**src/rtl/maxpool_pkg.sv**
```systemverilog
// Shared definitions for the 2x2 max-pooling controller: default geometry and FSM encoding.
package maxpool_pkg;

  localparam int DEF_DATA_W = 5;
  localparam int DEF_IMG_W  = 8;
  localparam int DEF_IMG_H  = 8;
  localparam int DEF_ADDR_W = 6;

  typedef enum logic [2:0] {
    S_IDLE  = 3'd0,
    S_FETCH = 3'd1,
    S_CMP   = 3'd2,
    S_OUT   = 3'd3,
    S_DONE  = 3'd4
  } state_t;

endpackage

```
**src/rtl/pool_max4.sv**
```systemverilog
// Combinational unsigned maximum of four pixels, used as the compare datapath.
module pool_max4
  import maxpool_pkg::*;
#(
  parameter int DATA_W = DEF_DATA_W
) (
  input  logic [DATA_W-1:0] a,
  input  logic [DATA_W-1:0] b,
  input  logic [DATA_W-1:0] c,
  input  logic [DATA_W-1:0] d,
  output logic [DATA_W-1:0] y
);

  logic [DATA_W-1:0] m_ab;
  logic [DATA_W-1:0] m_cd;

  always_comb begin
    m_ab = (a > b) ? a : b;
    m_cd = (c > d) ? c : d;
    y    = (m_ab > m_cd) ? m_ab : m_cd;
  end

endmodule

```
**src/rtl/maxpool_ctrl.sv**
```systemverilog
// 2x2 stride-2 max-pooling controller: walks a row-major feature map in memory,
// fetches each window, and hands out one pooled pixel per valid/ready handshake.
module maxpool_ctrl
  import maxpool_pkg::*;
#(
  parameter int DATA_W = DEF_DATA_W,
  parameter int IMG_W  = DEF_IMG_W,
  parameter int IMG_H  = DEF_IMG_H,
  parameter int ADDR_W = DEF_ADDR_W
) (
  input  logic              clk,
  input  logic              rst_n,
  input  logic              start,
  output logic              mem_rd_en,
  output logic [ADDR_W-1:0] mem_addr,
  input  logic [DATA_W-1:0] mem_rdata,
  output logic              out_valid,
  input  logic              out_ready,
  output logic [DATA_W-1:0] out_data,
  output logic [ADDR_W-1:0] out_idx,
  output logic              busy,
  output logic              maxPoolingDone
);

  localparam logic [ADDR_W-1:0] ROW1    = ADDR_W'(IMG_W);
  localparam logic [ADDR_W-1:0] ROW2    = ADDR_W'(2 * IMG_W);
  localparam logic [ADDR_W-1:0] WC_LAST = ADDR_W'(IMG_W / 2 - 1);
  localparam logic [ADDR_W-1:0] WR_LAST = ADDR_W'(IMG_H / 2 - 1);

  state_t            state;
  state_t            state_nx;
  logic [1:0]        cnt;
  logic              vld_p1;
  logic [1:0]        sel_p1;
  logic [DATA_W-1:0] win [4];
  logic [DATA_W-1:0] win_max;
  logic [ADDR_W-1:0] wr;
  logic [ADDR_W-1:0] wc;
  logic [ADDR_W-1:0] base;
  logic [ADDR_W-1:0] offs;
  logic              hs;
  logic              last_win;

  assign hs       = out_valid && out_ready;
  assign last_win = (wr == WR_LAST) && (wc == WC_LAST);

  pool_max4 #(.DATA_W(DATA_W)) u_max (
    .a (win[0]),
    .b (win[1]),
    .c (win[2]),
    .d (win[3]),
    .y (win_max)
  );

  always_ff @(posedge clk or negedge rst_n) begin
    if (!rst_n) state <= S_IDLE;
    else        state <= state_nx;
  end

  // CMP holds until the read issued in the last FETCH cycle has been captured.
  always_comb begin
    state_nx = state;
    unique case (state)
      S_IDLE:  if (start) state_nx = S_FETCH;
      S_FETCH: if (cnt == 2'd3) state_nx = S_CMP;
      S_CMP:   if (!vld_p1) state_nx = S_OUT;
      S_OUT:   if (hs) state_nx = last_win ? S_DONE : S_FETCH;
      S_DONE:  state_nx = S_IDLE;
      default: state_nx = S_IDLE;
    endcase
  end

  always_comb begin
    base           = ROW2 * wr + (wc << 1);
    offs           = (cnt[1] ? ROW1 : '0) + ADDR_W'(cnt[0]);
    mem_addr       = base + offs;
    mem_rd_en      = (state == S_FETCH);
    busy           = (state != S_IDLE);
    maxPoolingDone = (state == S_DONE);
  end

  // p1: read data arrives one cycle after its strobe and lands in the slot it was issued for
  always_ff @(posedge clk or negedge rst_n) begin
    if (!rst_n) begin
      cnt       <= 2'd0;
      vld_p1    <= 1'b0;
      sel_p1    <= 2'd0;
      for (int i = 0; i < 4; i++) win[i] <= '0;
      wr        <= '0;
      wc        <= '0;
      out_idx   <= '0;
      out_data  <= '0;
      out_valid <= 1'b0;
    end else begin
      cnt    <= (state == S_FETCH) ? cnt + 2'd1 : 2'd0;
      vld_p1 <= mem_rd_en;
      sel_p1 <= cnt;
      if (vld_p1) win[sel_p1] <= mem_rdata;
      if (state == S_IDLE && start) begin
        wr      <= '0;
        wc      <= '0;
        out_idx <= '0;
      end
      if (state == S_CMP && !vld_p1) begin
        out_data  <= win_max;
        out_valid <= 1'b1;
      end
      if (state == S_OUT && hs) begin
        out_valid <= 1'b0;
        out_idx   <= out_idx + ADDR_W'(1);
        if (wc == WC_LAST) begin
          wc <= '0;
          wr <= wr + ADDR_W'(1);
        end else begin
          wc <= wc + ADDR_W'(1);
        end
      end
    end
  end

endmodule
```
**config.mk**
```make
export PLATFORM = ihp-sg13g2
export DESIGN_NAME = maxpool_ctrl
export DESIGN_NICKNAME = d
export VERILOG_FILES = /design/src/rtl/maxpool_pkg.sv /design/src/rtl/pool_max4.sv /design/src/rtl/maxpool_ctrl.sv
export SDC_FILE = /design/constraint.sdc
export NUM_CORES = 1
export LEC_CHECK = 0
export BUFFER_PORTS_ARGS = -buffer_cell sg13g2_buf_2
export CORE_MARGIN = 25
export CORE_UTILIZATION = 25
export DETAILED_ROUTE_END_ITERATION = 16
export SLEW_MARGIN = 5
export SYNTH_ARGS = -nofsm -noshare
export SYNTH_HDL_FRONTEND = slang
export SYNTH_SLANG_ARGS = --single-unit
```
**constraint.sdc**
```tcl
create_clock -name clk -period 1.89 [get_ports clk]
set_clock_uncertainty 0.1 [all_clocks]
set_input_delay 0.2835 -clock clk [delete_from_list [all_inputs] [get_ports clk]]
set_output_delay 0.2835 -clock clk [all_outputs]
set_load 0.01 [all_outputs]
```
# ---- Yosys cells after proc, flatten, opt, wreduce, memory -nomap -nowiden
# Index checks and enable logic that the tools add are counted.
dict set report totals {
  ff_bits 52
  in_bits 9
  out_inout_bits 21
  word_cells 72
}
dict set report op_classes {
  n_addsub 7
  order_cmp 5
  n_eq_ne 11
  muxes 23
  n_bitwise 1
  reduce_logical 12
}
# cell count
set op_table {}
lappend op_table {{$mux W6} 7}
lappend op_table {{$bwmux W20} 1}
lappend op_table {{$mux W5} 4}
lappend op_table {{$add A6 B1 Y6 const B} 3}
lappend op_table {{$gt A5 B5 Y1} 3}
lappend op_table {{$mux W3} 5}
lappend op_table {{$eq A6 B2 Y1 const B} 2}
lappend op_table {{$pmux W3 S4} 1}
lappend op_table {{$demux W5 S2} 1}
lappend op_table {{$add A6 B5 Y6} 1}
lappend op_table {{$add A6 B6 Y6} 1}
lappend op_table {{$eq A3 B2 Y1 const B} 2}
lappend op_table {{$logic_and A1 B1 Y1} 6}
lappend op_table {{$ne A2 B2 Y1 const B} 3}
lappend op_table {{$add A4 B1 Y5} 1}
lappend op_table {{$mux W4} 1}
lappend op_table {{$reduce_and A4 Y1} 1}
lappend op_table {{$reduce_bool A2 Y1} 2}
lappend op_table {{$eq A3 B1 Y1 const B} 1}
lappend op_table {{$eq A3 B3 Y1 const B} 1}
lappend op_table {{$ge A3 B3 Y1 const B} 1}
lappend op_table {{$logic_not A3 Y1} 1}
lappend op_table {{$lt A3 B1 Y1 const B} 1}
lappend op_table {{$not A2 Y3} 1}
lappend op_table {{7 further kinds} 8}

# ---- Logic depth before layout (Yosys ltp)
# Gate-level depths: netlist (run 1).
dict set report logic_depth {
  ltp_word 6
  depth_mapped 10
  ltp_nobuf 9
}

# ---- Cells and area by module
# Synthesis (run 1) repeated with hierarchy kept, for this count alone.
dict set report hier_totals {
  cells_unflattened 333
  area_unflattened_um2 5631.6
}
# module instances cells_each area_per_inst_um2 seq_area_each_um2
set modules_own_cells {}
lappend modules_own_cells {maxpool_ctrl 1 207 4339.9 2547.4}
lappend modules_own_cells {pool_max4 1 126 1291.7 0.0}

# ---- Worst setup path before layout (run 1)
# Ideal clock, no wire load.
dict set report synth_timing {
  path_kind {flip-flop to flip-flop}
  startpoint {register win[5] (netlist name)}
  endpoint {register out_data[3]}
  setup_ns 0.121
  t_arrival_ns 1.373
  t_required_ns 1.669
  slack_ns 0.296
  stages_incl_launch_ff 10
  n_path_buf 0
  period_less_slack_ns 1.594
  path_cell_list {dfrbpq_1 nor2b_1 a221oi_1 or3_1 a221oi_1 nand3_1 a22oi_1 nand3_1 and4_1 or3_1}
}
dict set report synth_between {
  elab_chain_cells 4
}
# element line
set synth_lines {}
lappend synth_lines {{start, declared} maxpool_ctrl.sv:35} ;# logic [DATA_W-1:0] win [4];
lappend synth_lines {{start signal, assigned by index} maxpool_ctrl.sv:98} ;# if (vld_p1) win[sel_p1] <= mem_rdata;
lappend synth_lines {{$gt A5 B5 Y1} pool_max4.sv:19} ;# m_cd = (c > d) ? c : d;
lappend synth_lines {{$mux W5 (*)} pool_max4.sv:19}
lappend synth_lines {{$gt A5 B5 Y1} pool_max4.sv:20} ;# y = (m_ab > m_cd) ? m_ab : m_cd;
lappend synth_lines {{$mux W5 (*)} pool_max4.sv:20}
lappend synth_lines {{end signal, assigned} maxpool_ctrl.sv:105} ;# out_data <= win_max;
lappend synth_lines {{end, declared} maxpool_ctrl.sv:19} ;# output logic [DATA_W-1:0] out_data,
# Every way passes the cells marked *; elsewhere a longest branch is shown, timed or not.
# A chain may end at the register's enable or synchronous reset.

# ---- Final worst setup path (run 1)
dict set report layout_timing {
  startpoint {register win[19] (netlist name)}
  endpoint {register out_data[1]}
}
dict set report layout_between {
  elab_chain_cells 4
}
# element line
set layout_lines {}
lappend layout_lines {{$gt A5 B5 Y1} pool_max4.sv:18} ;# m_ab = (a > b) ? a : b;
lappend layout_lines {{$mux W5 (*)} pool_max4.sv:18}
lappend layout_lines {{$gt A5 B5 Y1} pool_max4.sv:20}
lappend layout_lines {{$mux W5 (*)} pool_max4.sv:20}
# Marked as above.

==> results.cfg, run 1 <==
[drt]
drtPass1Iterations = 4
viasPerCell = 6.44
wl_per_cell_um = 27.0
ant_nets = 0
drt_iter0_drc = 153
drc_errors = 0
totalWireLength_mm = 10.9
via_count = 2587

[setup_path]
crit_buf_inv = 1
worstPathRequired_ps = 1830
cpLargestDelayFamily = simple AND/OR/NAND/NOR gates
crit_path_max_incr_delay_ps = 240
critPathKind = reg -> reg
setup.worst_path.end_class = flop
cp_data_arrival_time_ps = 1730
crit_chain = nor2b_1 > nand2_1 > a221oi_1 > nor3_2 > and2_1 > nand3_1 > nand4_1 > buf_2 > mux2_2 > o21ai_1
start_kind = flop
critPathSlowestCell = a221oi_1
path_max_fanout = 5

[clocking]
holdBufCountCts = 0
cts_max_level = 3
clk_path_buf_depth = 2
path_clk_slew_ps = 30
cts.sinks = 52
cts-root-buf = buf_8
cts_tree = built
worstSkewPairLatency_ps = 180
numCtsBuffers = 9

[flow_run]
maxCapViolCount = 0

[finish]
n_antenna_cell = 0
syn_to_final_growth_pct = 11.0
final_cell_mix = dfrbpq_1, o21ai_1, nor2_1, buf_2
drive_above_1_share_pct = 11.9
fillers = 1433
fin_area_sq_um = 6040
nets = 409
layout_commonest_cell = dfrbpq_1

[power]
p_leak_nw = 966
total_power_w = 0.00495
ir_drop_mv = 9.17
power.density_nw_per_um2 = 821

[synthesis]
ys_types = 31
synth-seq-area-share_pct = 46.8
synthCells = 346
syn-num-nets = 355
ys.warnings.count = 1
syn_area_per_cell_sq_um = 15.7
synth_seq_cells = 52
netlist_area_sq_um = 5440

[placement]
hpwl_mm = 8.26
port_buffers = 29
place_congestion = 0.500
place_area_sq_um = 5740

[timing]
timing.fmax_mhz = 562
setup_viol = 0
maxSlewViolCount = 0
layout_worst_path_cycle_share_pct = 94.2
drv_fanout = 0
relSlewSlack_pct = 77.8
tightest_slew_ps = 557
hold_violations = 0
layout_min_cycle_time_ps = 1780

[grt]
grt_overflow = 0
grt_start_max_net_pins = 9
antenna_found_initial = 0
grt_first_pass_wirelength_mm = 16.9
grt_pass1_vias = 2590
grt_usage_pct = 3.79

[status]
status = completed

[floorplanning]
coreArea_sq_um = 21100
start_util_pct = 25.8
rows = 38
die-area_sq_um = 39000
ios = 30
fp.dieH_um = 198
taps = 0
die_x_um = 198

[worst_hold_path]
hold_path_class = reg -> reg
==> layer usage <==
layer	GRT usage (%)	share of wire [%]	vias up	routed length (um)
Metal5	0	0	-	0
Metal4	0	2.0	0	212
Metal3	6.16	44	43	4810
Metal2	9.36	54	1181	5850
Metal1	-	-	1363	-
==> worst register-to-register path, stage by stage (launching register included) <==
cell and delay (ps):
dfrbpq_1 210, nor2b_1 230, nand2_1 140, a221oi_1 240
nor3_2 110, and2_1 100, nand3_1 60, nand4_1 110
buf_2 110, mux2_2 140, o21ai_1 90
==> sequential cells by signal, summed over array words and instances, names as in the netlist <==
signal	count
wr	6
wc	6
out_idx	6
state	3
out_data	5
out_valid	1
sel_p1	2
win	20
vld_p1	1
cnt	2
==> cells by family (layout without fill, tap and decap cells) <==
logic type	count (synthesis)	after routing	synth area share, %
AOI/OAI and AO/OA	84	84	15.4
and+or+nand+nor	148	148	24.8
buffers and inverters	32	88	3.97
muxes	14	14	4.74
DFF	52	52	46.8
xor gates and xnor gates	16	16	4.27
==> worst paths after layout <==
path	start	end	slack [ps]	cells past startpoint
max in group asynchronous	rst_n	state[1]	1020	3
setup / recovery	win[19]	out_data[1]	110	10
hold / removal	cnt[0]	sel_p1[0]	180	0
setup reg to reg	win[19]	out_data[1]	110	10
min in group asynchronous	rst_n	win[2]	230	1
hold reg to reg	cnt[0]	sel_p1[0]	180	0
==> repair_timing <==
action,4_1_cts,5_1_grt
setup endpoints to repair,0,4
resized for setup,0,2
setup buffers,0,7
==> cell usage after synthesis <==
master / count / share of area, %
buf_2: 2 / 0.33
buf_1: 9 / 1.2
mux2_2: 2 / 0.73
mux2_1: 12 / 4.0
nand2b_1: 9 / 1.5
or3_1: 4 / 0.93
xnor2_1: 8 / 2.1
nor2_1: 32 / 4.3
o21ai_1: 38 / 6.3
xor2_1: 8 / 2.1
and2_1: 12 / 2.0
and3_1: 4 / 0.93
nor2b_1: 11 / 1.8
a221oi_1: 6 / 1.6
a21oi_1: 25 / 4.2
buf_8: 1 / 0.43
a21o_1: 10 / 2.3
nor3_1: 11 / 1.8
and4_2: 1 / 0.30
or2_1: 3 / 0.50
nand2_1: 25 / 3.3
nand3b_1: 7 / 1.6
nor2b_2: 2 / 0.47
inv_1: 20 / 2.0
nand4_1: 7 / 1.4
nand3_1: 14 / 2.3
a22oi_1: 5 / 1.0
or4_1: 1 / 0.27
dfrbpq_1: 52 / 47
nor4_1: 2 / 0.40
and4_1: 3 / 0.80
==> power by group <==
part	switching [W]	total, W	internal [W]
logic	0.00106	0.00198	0.000917
clock network	0.000272	0.000630	0.000357
registers	0.000300	0.00235	0.00205
total	0.00163	0.00495	0.00332
==> cell type report <==
cell class | instances | area (sq um) | share of cell area, %
Clock buffer | 9 | 212 | 3.52
Clock inverter | 4 | 21.8 | 0.361
Inverter | 20 | 109 | 1.80
Multi-Input combinational cell | 262 | 2690 | 44.5
Sequential cell | 52 | 2550 | 42.2
Timing Repair Buffer | 55 | 457 | 7.57
==> through the flow <==
stage | worst slack (ps) | instances | TNS [ps] | util, % | hold WS (ps)
after floorplan | 296 | 346 | 0 | - | 128
after global placement | 95.0 | 382 | 0 | 27.2 | 162
after detailed placement | 55.6 | 382 | 0 | 27.2 | 163
after CTS | 29.1 | 395 | 0 | 28.3 | 176
after global routing | -18.6 | 402 | -21.4 | 28.6 | 190
final | 109 | 402 | 0 | 28.6 | 177
Power figures use the tool's default switching activity.
==> inputs of run 2 (changes only) <==
==> constraint.sdc (replaced) <==
create_clock -name clk -period 1.66 [get_ports clk]
set_clock_uncertainty 0.1 [all_clocks]
set_input_delay 0.249 -clock clk [delete_from_list [all_inputs] [get_ports clk]]
set_output_delay 0.249 -clock clk [all_outputs]
set_load 0.01 [all_outputs]
==> results.cfg, run 2 (same netlist as run 1, synthesis figures left out) <==
[setup_path]
worstPathRequired_ps = 1610
crit_buf_inv = 2
critPathKind = reg -> reg
crit_chain = inv_2 > a221oi_1 > or4_1 > nand4_1 > and2_1 > nand3_1 > nand4_1 > buf_2 > o21ai_1 > o21ai_1
critPathSlowestCell = dfrbpq_1
cpLargestDelayFamily = simple AND/OR/NAND/NOR gates
cp_data_arrival_time_ps = 1660
start_kind = flop
crit_path_max_incr_delay_ps = 230
path_max_fanout = 4
setup.worst_path.end_class = flop

[finish]
fin_util_pct = 30.7
layout_commonest_cell = buf_1
drive_above_1_share_pct = 15.4
largest_register_ffs = 20
n_antenna_cell = 0
nets = 455
final_cell_mix = buf_1, dfrbpq_1, o21ai_1
syn_to_final_growth_pct = 19.0
fin_cells = 448
top_register = win

[floorplanning]
die-area_sq_um = 39000
taps = 0
die_x_um = 198
fp.dieH_um = 198
rows = 38
start_util_pct = 25.8
ios = 30
coreArea_sq_um = 21100

[timing]
timing.fmax_mhz = 588
hold_violations = 0
relSlewSlack_pct = 78.8
layout_min_cycle_time_ps = 1700
rsz0062_at_grt = yes
whs_ps = 170
drv_fanout = 0
layout_worst_path_cycle_share_pct = 102
maxSlewViolCount = 0
tightest_slew_ps = 532
worst_slack_ps = -41.1
setup_viol = 4

[placement]
hpwl_mm = 8.83
place_worst_setup_slack_ps = -40.4
dp_cells = 422
port_buffers = 29
place_congestion = 0.497

[clocking]
cts.sinks = 52
cts_tree = built
clk_path_buf_depth = 2
cts-root-buf = buf_8
worstSkewPairLatency_ps = 180
numCtsBuffers = 9
path_clk_slew_ps = 30
cts_max_level = 3

[power]
power.density_nw_per_um2 = 940
ir_drop_mv = 24.9
p_leak_nw = 943

[drt]
via_count = 2760
top_layer_used = Metal5
wl_metal2_mm = 5.91
wl_per_cell_um = 25.4
dr_wl_metal4_um = 310
drt_iter0_drc = 153
drtPass1Iterations = 4
wl_metal3_mm = 5.12
ant_nets = 0
viasPerCell = 6.16
totalWireLength_mm = 11.4
drc_errors = 0

[status]
violations = setup timing
status = finished, violations left

[grt]
grt_pass1_vias = 2792
grt_usage_pct = 4.03
antenna_found_initial = 0
grt_first_pass_wirelength_mm = 18.3
grt_start_max_net_pins = 9
grt_overflow = 0

[flow_run]
maxCapViolCount = 0

[worst_hold_path]
hold_path_class = in -> reg
==> run 2: cell types whose count changed in the layout (fill, tap and decap cells not counted) <==
cell      change
buf_1        +40
buf_2         +2
buf_4         +1
buf_8         +3
dfrbpq_1      -6
dfrbpq_2      +6
inv_1         -2
inv_2         +2
nor2b_1       -6
nor2b_2       +6
nor3_1        -1
nor3_2        +1
==> run 2: final timing paths <==
kind | slack (ps) | start | cells past startpoint | end
setup / recovery | -40 | win[14] | 10 | out_data[2]
hold / removal | 170 | mem_rdata[1] | 3 | win[16]
setup reg to reg | -40 | win[14] | 10 | out_data[2]
hold reg to reg | 170 | cnt[0] | 0 | sel_p1[0]
max in group asynchronous | 810 | rst_n | 3 | wc[5]
min in group asynchronous | 220 | rst_n | 1 | win[1]
==> run 2: power breakdown <==
group | internal, W | total, W | switching [W]
registers | 0.00235 | 0.00263 | 0.000281
clock network | 0.000406 | 0.000716 | 0.000309
logic | 0.00136 | 0.00275 | 0.00139
==> run 2: final cells by class <==
| cell class | count | area [sq um] |
|---|---|---|
| Fill cell | 1424 | 14600 |
| Clock inverter | 4 | 21.8 |
| Clock buffer | 9 | 212 |
| Multi-Input combinational cell | 262 | 2720 |
| Timing Repair Buffer | 101 | 851 |
| Inverter | 20 | 112 |
| Sequential cell | 52 | 2560 |
==> run 2: per-layer routing <==
layer	global-route usage [%]	vias up
Metal3	6.48	47
Metal2	9.95	1257
Metal4	0.0567	2
Metal1	-	1454
Metal5	0	-
==> run 2: through the flow <==
stage,instance area (sq um),setup TNS [ps],total power [W]
2_1_floorplan,5440,0,0.00421
3_3_place_gp,6050,0,0.00506
3_5_place_dp,6050,-90.5,0.00514
4_1_cts,6370,-12.6,0.00598
5_1_grt,6470,-528,0.00652
6_report,6470,-110,0.00609
==> run 2: worst min-delay path: stages <==
cell     delay, ps
buf_2           80
nand2_1         40
o21ai_1         40
==> run 2: repair_timing <==
action	in CTS	in global routing
hold endpoints to repair	0	0
gates cloned	0	0
endpoints found under the setup margin	4	4
pin swaps	19	19
resized for setup	12	10
hold buffers	0	0
setup buffers	4	10
